**src/rtl/counter_seek_controller_if.sv**
```systemverilog
`default_nettype none
// ============================================================================
// Module   : counter_seek_controller_if
// Purpose  : Bundles the request handshake and the step-command bus of the
//            counter seek controller.
//   slave  (controller side): takes iReqValid/iTarget/iAbort, drives the rest
//   master (command source / datapath side): the opposite directions
// Signals  : iReqValid, iTarget[W], iAbort, oReqReady, oStepEn, oSkip, oRev,
//            oPos[W], oBusy, oDone, oErr (names from the controller's view)
// Revision : 1.0 - initial release
// ============================================================================
interface counter_seek_controller_if #(
  parameter int W = 5
) ();
  logic         iReqValid;
  logic [W-1:0] iTarget;
  logic         iAbort;
  logic         oReqReady;
  logic         oStepEn;
  logic         oSkip;
  logic         oRev;
  logic [W-1:0] oPos;
  logic         oBusy;
  logic         oDone;
  logic         oErr;

  modport slave (
    input  iReqValid, iTarget, iAbort,
    output oReqReady, oStepEn, oSkip, oRev, oPos, oBusy, oDone, oErr
  );

  modport master (
    output iReqValid, iTarget, iAbort,
    input  oReqReady, oStepEn, oSkip, oRev, oPos, oBusy, oDone, oErr
  );
endinterface
`default_nettype wire

```
**src/rtl/counter_seek_controller.sv**
```systemverilog
`default_nettype none
// ============================================================================
// Module   : counter_seek_controller
// Purpose  : Walks an N_STATES skip/reverse ring counter to a requested target
//            by the fewest moves (+/-1 or +/-SKIP per cycle) and keeps a shadow
//            copy of the counter position.
// Ports    : iClk   - clock
//            iRst_n - asynchronous active-low reset
//            bus    - counter_seek_controller_if.slave (request handshake,
//                     abort, step commands, shadow position, status pulses)
// Revision : 1.0 - initial release
// ============================================================================
module counter_seek_controller #(
  parameter int N_STATES = 18,
  parameter int W        = 5,
  parameter int SKIP     = 3
) (
  input  wire logic                 iClk,
  input  wire logic                 iRst_n,
  counter_seek_controller_if.slave  bus
);

  typedef enum logic [1:0] {
    IDLE = 2'd0,
    MOVE = 2'd1,
    DONE = 2'd2
  } state_t;

  // All ring arithmetic is done one bit wider than the position so that
  // sums such as 17+3 and differences such as 1-3 never alias.
  localparam logic [W:0] C_N    = (W+1)'(N_STATES);
  localparam logic [W:0] C_SKIP = (W+1)'(SKIP);
  localparam logic [W:0] C_HALF = (W+1)'(N_STATES / 2);
  localparam logic [W:0] C_ONE  = (W+1)'(1);

  state_t       rState;
  state_t       wNextState;
  logic [W-1:0] rPos;
  logic [W-1:0] rTarget;
  logic         rErr;

  logic         wAccept;
  logic         wReject;
  logic         wStepEn;
  logic         wSkip;
  logic         wRev;

  logic [W:0]   wPosX;
  logic [W:0]   wTgtX;
  logic [W:0]   wFwdDist;
  logic [W:0]   wRevDist;
  logic [W:0]   wAmt;
  logic [W:0]   wSum;
  logic [W-1:0] wFwdPos;
  logic [W-1:0] wRevPos;
  logic [W-1:0] wNextPos;

  assign wPosX    = {1'b0, rPos};
  assign wTgtX    = {1'b0, rTarget};
  assign wFwdDist = (wTgtX >= wPosX) ? (wTgtX - wPosX) : (wTgtX + C_N - wPosX);
  assign wRevDist = C_N - wFwdDist;

  assign wAmt     = wSkip ? C_SKIP : C_ONE;
  assign wSum     = wPosX + wAmt;
  assign wFwdPos  = (wSum >= C_N) ? W'(wSum - C_N) : wSum[W-1:0];
  assign wRevPos  = (wPosX >= wAmt) ? W'(wPosX - wAmt) : W'(wPosX + C_N - wAmt);
  assign wNextPos = wRev ? wRevPos : wFwdPos;

  // Next-state and step decode. Step commands depend only on registered
  // state, position and target; iAbort may only suppress a step.
  always_comb begin
    wNextState = rState;
    wAccept    = 1'b0;
    wReject    = 1'b0;
    wStepEn    = 1'b0;
    wSkip      = 1'b0;
    wRev       = 1'b0;
    case (rState)
      IDLE: begin
        if (bus.iReqValid) begin
          if ({1'b0, bus.iTarget} < C_N) begin
            wAccept    = 1'b1;
            wNextState = MOVE;
          end else begin
            wReject    = 1'b1;
          end
        end
      end
      MOVE: begin
        if (bus.iAbort) begin
          wNextState = IDLE;
        end else if (wFwdDist == '0) begin
          wNextState = DONE;
        end else begin
          wStepEn = 1'b1;
          // Equal distance both ways resolves to forward.
          if (wFwdDist <= C_HALF) begin
            wSkip = (wFwdDist >= C_SKIP);
          end else begin
            wRev  = 1'b1;
            wSkip = (wRevDist >= C_SKIP);
          end
        end
      end
      DONE: begin
        wNextState = IDLE;
      end
      default: begin
        wNextState = IDLE;
      end
    endcase
  end

  always_ff @(posedge iClk or negedge iRst_n) begin
    if (!iRst_n) begin
      rState  <= IDLE;
      rPos    <= '0;
      rTarget <= '0;
      rErr    <= 1'b0;
    end else begin
      rState <= wNextState;
      rErr   <= wReject;
      if (wAccept) begin
        rTarget <= bus.iTarget;
      end
      if (wStepEn) begin
        rPos <= wNextPos;
      end
    end
  end

  assign bus.oReqReady = (rState == IDLE);
  assign bus.oStepEn   = wStepEn;
  assign bus.oSkip     = wSkip;
  assign bus.oRev      = wRev;
  assign bus.oPos      = rPos;
  assign bus.oBusy     = (rState == MOVE) || (rState == DONE);
  assign bus.oDone     = (rState == DONE);
  assign bus.oErr      = rErr;

endmodule
`default_nettype wire

```
**src/flat_wrapper.sv**
```systemverilog
// flat-port wrapper written by rule: the top's interface ports become plain ports
module counter_seek_controller_flat 
#(
  parameter int N_STATES = 18,
  parameter int W        = 5,
  parameter int SKIP     = 3
)
  (iClk, iRst_n, bus_iReqValid, bus_iTarget, bus_iAbort, bus_oReqReady, bus_oStepEn, bus_oSkip, bus_oRev, bus_oPos, bus_oBusy, bus_oDone, bus_oErr);
  counter_seek_controller_if #(.W(W)) bus_i ();
  input  wire logic iClk;
  input  wire logic iRst_n;
  input wire logic [$bits(bus_i.iReqValid)-1:0] bus_iReqValid;
  input wire logic [$bits(bus_i.iTarget)-1:0] bus_iTarget;
  input wire logic [$bits(bus_i.iAbort)-1:0] bus_iAbort;
  output wire logic [$bits(bus_i.oReqReady)-1:0] bus_oReqReady;
  output wire logic [$bits(bus_i.oStepEn)-1:0] bus_oStepEn;
  output wire logic [$bits(bus_i.oSkip)-1:0] bus_oSkip;
  output wire logic [$bits(bus_i.oRev)-1:0] bus_oRev;
  output wire logic [$bits(bus_i.oPos)-1:0] bus_oPos;
  output wire logic [$bits(bus_i.oBusy)-1:0] bus_oBusy;
  output wire logic [$bits(bus_i.oDone)-1:0] bus_oDone;
  output wire logic [$bits(bus_i.oErr)-1:0] bus_oErr;
  assign bus_i.iReqValid = bus_iReqValid;
  assign bus_i.iTarget = bus_iTarget;
  assign bus_i.iAbort = bus_iAbort;
  assign bus_oReqReady = bus_i.oReqReady;
  assign bus_oStepEn = bus_i.oStepEn;
  assign bus_oSkip = bus_i.oSkip;
  assign bus_oRev = bus_i.oRev;
  assign bus_oPos = bus_i.oPos;
  assign bus_oBusy = bus_i.oBusy;
  assign bus_oDone = bus_i.oDone;
  assign bus_oErr = bus_i.oErr;
  counter_seek_controller #(.N_STATES(N_STATES), .W(W), .SKIP(SKIP)) u_core (.iClk(iClk), .iRst_n(iRst_n), .bus(bus_i));
endmodule
```
**config.mk**
```make
export PLATFORM = ihp-sg13g2
export DESIGN_NAME = counter_seek_controller_flat
export DESIGN_NICKNAME = d
export VERILOG_FILES = /design/src/rtl/counter_seek_controller_if.sv /design/src/rtl/counter_seek_controller.sv /design/src/flat_wrapper.sv
export SDC_FILE = /design/constraint.sdc
export NUM_CORES = 1
export LEC_CHECK = 0
export BUFFER_PORTS_ARGS = -buffer_cell sg13g2_buf_4
export CORE_MARGIN = 25
export CORE_UTILIZATION = 65
export DETAILED_ROUTE_END_ITERATION = 16
export HOLD_SLACK_MARGIN = 0.03
export MAX_ROUTING_LAYER = Metal4
export PLACE_DENSITY = 0.88
export SYNTH_ARGS = -nofsm -noshare
export SYNTH_HDL_FRONTEND = slang
export SYNTH_SLANG_ARGS = --single-unit
```
**constraint.sdc**
```tcl
create_clock -name iClk -period 5.5 [get_ports iClk]
set_clock_uncertainty 0.1 [all_clocks]
set_input_delay 1.375 -clock iClk [delete_from_list [all_inputs] [get_ports iClk]]
set_output_delay 1.375 -clock iClk [all_outputs]
set_load 0.05 [all_outputs]
```
==> results of run 1 <==
-- through the flow --
step	hold WS, ns	util (%)	total power, uW	setup slack (ns)
floorplan	0.2253	-	785.1	2.021
global placement	0.2501	74.57	947.9	1.908
detailed placement	0.2614	74.57	957.0	1.901
CTS	0.2777	75.59	1000	1.693
global route	0.2997	75.59	1094	1.494
finish	0.2780	75.59	1018	1.656
-- final timing paths --
path,cells past startpoint,endpoint
worst max-delay path,10,bus_oStepEn
worst min-delay path,1,u_core.rTarget[0]$_DFFE_PN0P_
worst max register to register,13,u_core.bus.oPos[3]$_DFFE_PN0P_
worst min register to register,1,u_core.rTarget[0]$_DFFE_PN0P_
max in group asynchronous,2,u_core.bus.oPos[3]$_DFFE_PN0P_
min in group asynchronous,1,u_core.rTarget[4]$_DFFE_PN0P_
-- cell usage after synthesis (all sizes together) --
master,instances
a21o,8
a21oi,15
a221oi,17
a22oi,6
and2,5
and3,1
and4,2
buf,19
dfrbpq,13
inv,13
mux2,7
nand2,34
nand2b,11
nand3,16
nand3b,3
nand4,4
nor2,37
nor2b,9
nor3,19
nor4,9
o21ai,28
or2,4
or3,2
or4,2
xnor2,3
xor2,2
-- cell type report --
cell class	count	area [sq um]	area share, %
multi-input cells	244	2410	66.40
flip-flops and latches	13	636.9	17.55
repair buffers	42	450.0	12.40
inverters	13	83.46	2.300
clock buffers	3	43.55	1.200
clock inverters	1	5.443	0.1500
-- layer usage --
layer	GRT usage [%]	up-vias
Metal5	-	-
Metal2	19.32	1045
Metal3	10.38	157
Metal4	0.5557	0
Metal1	-	1101
-- registers in the layout (all words and copies together), names as in the netlist --
| register | flops |
|---|---|
| u_core.bus.oErr | 1 |
| u_core.bus.oPos | 5 |
| u_core.rTarget | 5 |
| u_core.rState | 2 |
-- logic make-up (layout without fill, tap and decap cells) --
group                     count (synthesis)  in the layout
and+or+nand+nor                         158            158
AOI/OAI and AO/OA                        74             74
buffers and inverters                    32             59
DFF                                      13             13
muxes                                     7              7
xor gates and xnor gates                  5              5
-- worst max-delay path, cell delays in order (launching register included) --
cell and delay, ns:
dfrbpq_1 0.24, buf_1 0.18, nor2b_2 0.15, nor3_2 0.12, nor2_2 0.09, a221oi_1 0.40, mux2_1 0.25, nor3_1 0.19
a221oi_1 0.19, nor2_2 0.21, buf_4 0.19
-- power breakdown --
part	switching, uW	internal (uW)
sequential	31.2	176
combinational	491	279
clock	18.9	20.6
==> flow_summary.json, run 1 <==
{
  "critPathLaunchType": "flop",
  "grt.total_usage_pct": 10.11,
  "taps": 0,
  "yosysWarnings": 1,
  "fin_area_sq_mm": 0.003629,
  "yosysUniqueCellTypes": 36,
  "cts_root_buffer": "buf_4",
  "cp.arrival_ns": 2.37,
  "wl_metal2_mm": 3.905,
  "holdBufCountCts": 0,
  "cts_resized": 0,
  "die_w_um": 121.4,
  "startpoint": "u_core.bus.oPos[2]$_DFFE_PN0P_",
  "power.leakage_uw": 0.08605,
  "dieArea_sq_mm": 0.01473,
  "dr_wl_metal3_mm": 3.140,
  "synthSimpleGateAreaFrac_pct": 42.49,
  "clkSlewWorstSetupHoldPaths_ns": 0.05,
  "ys_seq_area_share_pct": 19.24,
  "fillers": 266,
  "setup-violations-final": 0,
  "yosysTopAreaCell": "dfrbpq_1",
  "gp_congestion": 0.7047,
  "synthesis.nets": 298,
  "crit_fanout": 8,
  "synth_xor_area_share_pct": 2.193,
  "cap_viol_max_count": 0,
  "final_cell_mix": "nor2_1 (35), nand2_1 (33), o21ai_1 (28), buf_4 (23), buf_1 (22)",
  "grt_pass1_wl_mm": 12.41,
  "drc": 0,
  "max_slew_margin_pct": 82.51,
  "slew_viol_final": 0,
  "netlist_instances": 289,
  "cts_tree": "done",
  "required_ns": 4.03,
  "end_kind": "primary output",
  "fmax_mhz": 260.2,
  "clkLatencyLatePin_ns": 0.17,
  "setup_tns_ns": 0,
  "synth.area.mux_share_pct": 3.838,
  "synth-compound-area-share_pct": 24.28,
  "drtIter0Drc": 224,
  "min-delay-start": "u_core.rTarget[0]$_DFFE_PN0P_",
  "fin_nets": 326,
  "start_util_pct": 68.93,
  "yosys.area.top_type_share_pct": 19.24,
  "cts_made_buffers": 3,
  "cts_buffer_depth": 2,
  "grt.overflow.total": 0,
  "reg2reg_slack_ns": 2.81,
  "drive_gt1_share_pct": 11.08,
  "fanout_violations": 0,
  "htreeDepth": 1,
  "syn_area_sq_mm": 0.003309,
  "area_growth_pct": 9.649,
  "ant_nets": 0,
  "diodes": 0,
  "synth_seq_cells": 13,
  "wirelength_mm": 7.782,
  "outcome": "complete, no violations",
  "dieHeight_um": 121.4,
  "highest_layer": "Metal4",
  "num_vias": 2303,
  "mostFrequentLayoutCell": "nor2_1",
  "dp_hpwl_mm": 6.310,
  "grt_max_degree": 9,
  "rsz0062_at_grt": "false",
  "cts_setup_buffers": 0,
  "synth_comb_area_leader": "simple AND/OR/NAND/NOR gates",
  "dp_cells": 312,
  "wl_per_cell_um": 24.63,
  "grt_pass1_vias": 2082,
  "reg2reg_from": "u_core.bus.oPos[2]$_DFFE_PN0P_",
  "io_buffers": 20,
  "fin_cells": 316,
  "finalHoldViolCount": 0,
  "viasPerCell": 7.288,
  "p_per_area_mw_per_mm2": 280.4,
  "path_class": "flop to primary output",
  "antenna_found_initial": 0,
  "ir_drop_v": 0.001940,
  "hold_class": "flop to flop",
  "synthTopCellsByArea": "dfrbpq_1 (19%), nor2_1 (7.7%), o21ai_1 (7.7%), a221oi_1 (7.5%), nand2_1 (7.2%)",
  "num_rows": 18,
  "postPlaceCellArea_sq_mm": 0.003580,
  "synth.avg_cell_area_sq_um": 11.45,
  "dr.pass1.iters": 4,
  "fin_crit_ns": 3.844,
  "tightest_slew_ns": 0.4386,
  "io_pins": 21,
  "dr_wl_metal4_um": 735,
  "core_sq_mm": 0.004801,
  "period_share_pct": 69.88,
  "cts.sinks": 13
}
No activity file was read; power rests on OpenSTA's default activity.
==> run 2: changes to the inputs <==
--- a/config.mk
+++ b/config.mk
@@ -7,11 +7,11 @@
 export LEC_CHECK = 0
 export BUFFER_PORTS_ARGS = -buffer_cell sg13g2_buf_4
 export CORE_MARGIN = 25
-export CORE_UTILIZATION = 65
+export CORE_UTILIZATION = 56
 export DETAILED_ROUTE_END_ITERATION = 16
 export HOLD_SLACK_MARGIN = 0.03
 export MAX_ROUTING_LAYER = Metal4
-export PLACE_DENSITY = 0.88
+export PLACE_DENSITY = 0.81
 export SYNTH_ARGS = -nofsm -noshare
 export SYNTH_HDL_FRONTEND = slang
 export SYNTH_SLANG_ARGS = --single-unit
==> constraint.sdc (replaced) <==
create_clock -name iClk -period 3.3 [get_ports iClk]
set_clock_uncertainty 0.1 [all_clocks]
set_input_delay 0.825 -clock iClk [delete_from_list [all_inputs] [get_ports iClk]]
set_output_delay 0.825 -clock iClk [all_outputs]
set_load 0.05 [all_outputs]
==> run 2 against run 1 <==
Effect of this change:
- wire length rose by 3.9%
- first-iteration DRC count rose by 13%
- via count fell by 0.91%
- non-clock buffer count rose by 4
- critical path depth rose by 3
- worst hold slack got worse by 0.0022 ns
- global-route usage fell by 0.60 points
- clock power rose by 71%
- final cell count rose by 1.3%
- design area rose by 0.90%
- core utilization fell by 8.8 points
- critical path type unchanged
==> flow_summary.json, run 2 (synthesis results as in run 1) <==
{
  "period_share_pct": 93.52,
  "critPathLaunchType": "flop",
  "gp_congestion": 0.6688,
  "grt_pass1_wl_mm": 13.05,
  "final_cell_mix": "nor2_1 (35), nand2_1 (33), o21ai_1 (28), buf_1 (24), buf_4 (23)",
  "io_buffers": 20,
  "grt.overflow.total": 0,
  "cap_viol_max_count": 0,
  "taps": 0,
  "grt_pass1_vias": 2110,
  "core_sq_mm": 0.005481,
  "grt_max_degree": 9,
  "reg2reg_slack_ns": 0.69,
  "dr_wl_metal3_mm": 3.368,
  "tightest_slew_ns": 0.4109,
  "required_ns": 2.37,
  "grt.total_usage_pct": 9.516,
  "wl_per_cell_um": 25.27,
  "dr.pass1.iters": 4,
  "clkLatencyLatePin_ns": 0.17,
  "rsz0062_at_grt": "false",
  "fanout_violations": 0,
  "path_class": "flop to primary output",
  "holdBufCountCts": 0,
  "outcome": "complete, no violations",
  "cp.arrival_ns": 2.16,
  "power.leakage_uw": 0.1270,
  "num_rows": 19,
  "die_w_um": 126.9,
  "max_slew_margin_pct": 83.61,
  "dieHeight_um": 126.9,
  "crit_fanout": 8,
  "power_uw": 1721,
  "min-delay-start": "u_core.rTarget[0]$_DFFE_PN0P_",
  "io_pins": 21,
  "wirelength_mm": 8.086,
  "mostFrequentLayoutCell": "nor2_1",
  "postPlaceCellArea_sq_mm": 0.003594,
  "fin_nets": 330,
  "reg2reg_from": "u_core.bus.oPos[2]$_DFFE_PN0P_",
  "p_per_area_mw_per_mm2": 470.0,
  "ant_nets": 0,
  "cpMostUsedCell": "a221oi_1",
  "fin_area_sq_mm": 0.003661,
  "critical_path.cell_chain": "buf_1 > inv_2 > a221oi_1 > a21o_1 > a221oi_1 > buf_2 > buf_1 > a221oi_1 > or2_1 > a21o_1 > nand2_2 > inv_4 > buf_4",
  "slew_viol_final": 0,
  "area_growth_pct": 10.64,
  "cts_tree": "done",
  "viasPerCell": 7.131,
  "slowest_stage": "a221oi_1",
  "finalHoldViolCount": 0,
  "cts_root_buffer": "buf_4",
  "setup_tns_ns": 0,
  "rr_worst_depth": 13,
  "drive_gt1_share_pct": 11.56,
  "ir_drop_v": 0.004534,
  "clkSlewWorstSetupHoldPaths_ns": 0.05,
  "reg2reg_to": "u_core.bus.oPos[3]$_DFFE_PN0P_",
  "drtIter0Drc": 254,
  "dp_hpwl_mm": 6.552,
  "cts_buffer_depth": 2,
  "hold_class": "flop to flop",
  "setup-violations-final": 0,
  "dr_wl_metal4_um": 581,
  "start_util_pct": 60.38,
  "end_kind": "primary output",
  "drc": 0,
  "cts.sinks": 13,
  "antenna_found_initial": 0,
  "htreeDepth": 1,
  "hold_depth": 1,
  "holdPathEnd": "u_core.rTarget[0]$_DFFE_PN0P_",
  "fin_crit_ns": 3.086,
  "dieArea_sq_mm": 0.01610,
  "diodes": 0,
  "wl_metal2_mm": 4.137,
  "holdWs_ns": 0.2758,
  "num_vias": 2282,
  "cts_made_buffers": 3,
  "fmax_mhz": 324.0,
  "critPathMaxStageDelay_ns": 0.22
}
-- run 2: cell types whose count changed in the layout (fill, tap and decap cells not counted) --
| cell | before | now |
|---|---|---|
| buf_2 | 0 | 2 |
| buf_1 | 22 | 24 |
-- run 2: layout make-up --
class                           count  area, sq um
Multi-Input combinational cell    244         2410
Fill cell                         319         1820
Sequential cell                    13        636.9
Timing Repair Buffer               46        482.6
Inverter                           13        83.46
Clock buffer                        3        43.55
Clock inverter                      1        5.443
-- run 2: stage by stage --
| stage | instances | util, % | worst slack, ns |
|---|---|---|---|
| floorplan | 289 | - | 0.6258 |
| global placement | 314 | 65.57 | 0.4495 |
| detailed placement | 314 | 65.57 | 0.4318 |
| CTS | 318 | 66.47 | 0.2290 |
| global route | 320 | 66.80 | 0.04763 |
| finish | 320 | 66.80 | 0.2139 |
-- run 2: critical path: cells and delay by family (launching register included) --
family | cells | cell delay, ns
compound gates | 5 | 0.78
simple gates | 2 | 0.30
buf+inv | 6 | 0.69
flops | 1 | 0.21
-- run 2: timing repair --
action                     4_1_cts  5_1_grt
setup buffers                    0        2
gates resized for setup          0        1
setup endpoints to repair        0        2
-- run 2: metal layers --
| metal | GRT usage [%] | part of all wire (%) |
|---|---|---|
| Metal5 | - | 0 |
| Metal4 | 0 | 7.2 |
| Metal3 | 10.00 | 42 |
| Metal2 | 18.40 | 51 |
-- run 2: worst max path at each step --
| stage | end | start | slack, ns | cells past startpoint |
|---|---|---|---|---|
| 3_3_place_gp | bus_oSkip | u_core.bus.oPos[2]$_DFFE_PN0P_ | 0.45 | 12 |
| 2_1_floorplan | bus_oStepEn | u_core.bus.oPos[0]$_DFFE_PN0P_ | 0.63 | 11 |
| 4_1_cts | bus_oStepEn | u_core.rTarget[0]$_DFFE_PN0P_ | 0.23 | 10 |
| 6_report | bus_oSkip | u_core.bus.oPos[2]$_DFFE_PN0P_ | 0.21 | 13 |
| 5_1_grt | bus_oSkip | u_core.bus.oPos[2]$_DFFE_PN0P_ | 0.05 | 12 |
| 3_5_place_dp | bus_oStepEn | u_core.rTarget[0]$_DFFE_PN0P_ | 0.43 | 10 |
-- run 2: where the power goes --
part / internal, uW / total, uW / switching (uW)
combinational: 481 / 1310 / 826
clock: 34.4 / 67.8 / 33.2
sequential: 294 / 346 / 51.8
==> run 3: changes to the inputs <==
--- a/config.mk
+++ b/config.mk
@@ -6,12 +6,13 @@
 export NUM_CORES = 1
 export LEC_CHECK = 0
 export BUFFER_PORTS_ARGS = -buffer_cell sg13g2_buf_4
-export CORE_MARGIN = 25
-export CORE_UTILIZATION = 56
+export CORE_MARGIN = 22
+export CORE_UTILIZATION = 50
+export CTS_CLUSTER_DIAMETER = 30
 export DETAILED_ROUTE_END_ITERATION = 16
 export HOLD_SLACK_MARGIN = 0.03
 export MAX_ROUTING_LAYER = Metal4
-export PLACE_DENSITY = 0.81
+export PLACE_DENSITY = 0.74
 export SYNTH_ARGS = -nofsm -noshare
 export SYNTH_HDL_FRONTEND = slang
 export SYNTH_SLANG_ARGS = --single-unit
==> run 3 against run 2 <==
Effect of this change:
- global-route usage increased by 0.40 points
- core utilization shrank 10 points
- clock power down 0.7%
- design area barely moved
- largest cell class unchanged
==> flow_summary.json, run 3 (synthesis results as in run 1) <==
{
  "wl_per_cell_um": 24.93,
  "dieHeight_um": 125.4,
  "diodes": 0,
  "cts_root_buffer": "buf_4",
  "wirelength_mm": 7.978,
  "gp_congestion": 0.6317,
  "reg2reg_slack_ns": 0.65,
  "fin_nets": 330,
  "htreeDepth": 1,
  "finalHoldViolCount": 0,
  "multi_input_area_sq_mm": 0.002410,
  "setup_tns_ns": 0,
  "die_w_um": 125.4,
  "drive_gt1_share_pct": 10.94,
  "area_growth_pct": 10.53,
  "grt.overflow.total": 0,
  "setup-violations-final": 0,
  "taps": 0,
  "crit_fanout": 8,
  "max_slew_margin_pct": 83.87,
  "final_cell_mix": "nor2_1 (35), nand2_1 (33), o21ai_1 (28), buf_1 (26), buf_4 (23)",
  "holdBufCountCts": 0,
  "cap_viol_max_count": 0,
  "cts_setup_buffers": 0,
  "drc": 0,
  "fmax_mhz": 319.3,
  "cp.arrival_ns": 2.21,
  "tightest_slew_ns": 0.4045,
  "final_core_util_pct": 56.80,
  "required_ns": 2.37,
  "clkLatencyLatePin_ns": 0.17,
  "power.leakage_uw": 0.1866,
  "viasPerCell": 7.041,
  "path_class": "flop to primary output",
  "period_share_pct": 94.89,
  "end_kind": "primary output",
  "cts.sinks": 13,
  "regArea_sq_um": 636.9,
  "critPathLaunchType": "flop",
  "io_pins": 21,
  "drtIter0Drc": 221,
  "hold_class": "flop to flop",
  "cts_resized": 0,
  "dr.pass1.iters": 4,
  "ir_drop_v": 0.005905,
  "grt_pass1_vias": 2250,
  "reg2reg_to": "u_core.bus.oPos[3]$_DFFE_PN0P_",
  "ant_nets": 0,
  "dieArea_sq_mm": 0.01571,
  "rr_worst_depth": 12,
  "num_rows": 21,
  "grt_pass1_wl_mm": 13.18,
  "cts_buffer_depth": 2,
  "grt.total_usage_pct": 9.915,
  "p_per_area_mw_per_mm2": 465.6,
  "antenna_found_initial": 0,
  "cts_made_buffers": 3,
  "fin_crit_ns": 3.131,
  "rsz0062_at_grt": "false",
  "grt_max_degree": 9,
  "startpoint": "u_core.bus.oPos[0]$_DFFE_PN0P_",
  "core_sq_mm": 0.006439,
  "io_buffers": 20,
  "fanout_violations": 0,
  "start_util_pct": 51.39,
  "reg2reg_from": "u_core.rTarget[1]$_DFFE_PN0P_",
  "fillers": 394,
  "outcome": "complete, no violations",
  "dp_hpwl_mm": 6.471,
  "cts_tree": "done",
  "num_vias": 2253,
  "clkSlewWorstSetupHoldPaths_ns": 0.05,
  "slew_viol_final": 0,
  "mostFrequentLayoutCell": "nor2_1",
  "crit_path_end": "bus_oSkip"
}
==> run 3: cell types whose count changed in the layout (fill, tap and decap cells not counted) <==
cell | previous run | this run
buf_1 | 24 | 26
buf_2 | 2 | 0
==> run 3: routing by layer <==
layer   up-vias  part of all wire, %  wire (um)  global-route usage (%)
Metal5        -                    0          0                       -
Metal4        0                  8.9        707                  0.3030
Metal3      131                   42       3388                   10.67
Metal2     1011                   49       3882                   18.52
Metal1     1111                    -          -                       -
==> run 3: critical path, cell delays in order (launching register included) <==
cell and delay (ns):
dfrbpq_1 0.23, nor2b_1 0.30, buf_1 0.24, nor4_1 0.09, nor4_1 0.17, a21oi_1 0.11, a221oi_1 0.22, buf_1 0.23
a21o_1 0.15, nand2_2 0.12, inv_4 0.06, buf_4 0.13
==> run 3: how the worst min path moves through the flow <==
stage	slack (ns)	start	end	cells past startpoint
5_1_grt	0.29	u_core.rTarget[0]$_DFFE_PN0P_	u_core.rTarget[0]$_DFFE_PN0P_	1
6_report	0.27	u_core.rTarget[0]$_DFFE_PN0P_	u_core.rTarget[0]$_DFFE_PN0P_	1
4_1_cts	0.27	u_core.rTarget[0]$_DFFE_PN0P_	u_core.rTarget[0]$_DFFE_PN0P_	1
3_5_place_dp	0.25	u_core.rTarget[0]$_DFFE_PN0P_	u_core.rTarget[0]$_DFFE_PN0P_	1
3_3_place_gp	0.25	u_core.rTarget[0]$_DFFE_PN0P_	u_core.rTarget[0]$_DFFE_PN0P_	1
2_1_floorplan	0.23	u_core.rTarget[0]$_DFFE_PN0P_	u_core.rTarget[0]$_DFFE_PN0P_	1
==> run 3: area by class of cell <==
class                   instances  area share [%]
multi-input cells             244           65.87
clock buffers                   3           1.190
inverters                      13           2.282
repair buffers                 46           13.10
flip-flops and latches         13           17.41
clock inverters                 1          0.1488
==> run 3: power breakdown <==
group | total, uW | internal [uW] | switching, uW
combinational | 1290 | 471 | 823
sequential | 342 | 294 | 47.9
clock | 67.3 | 34.4 | 32.7
total | 1700 | 800 | 903
==> run 3: through the flow <==
stage          total power (uW)  cell area [sq um]  instances  hold slack (ns)  setup WS (ns)
2_1_floorplan              1308               3309        289           0.2253         0.6258
3_3_place_gp               1608               3609        316           0.2514         0.3726
3_5_place_dp               1615               3609        316           0.2534         0.3918
4_1_cts                    1689               3658        320           0.2698         0.1814
5_1_grt                    1845               3658        320           0.2907        0.03442
6_report                   1703               3658        320           0.2700         0.1685
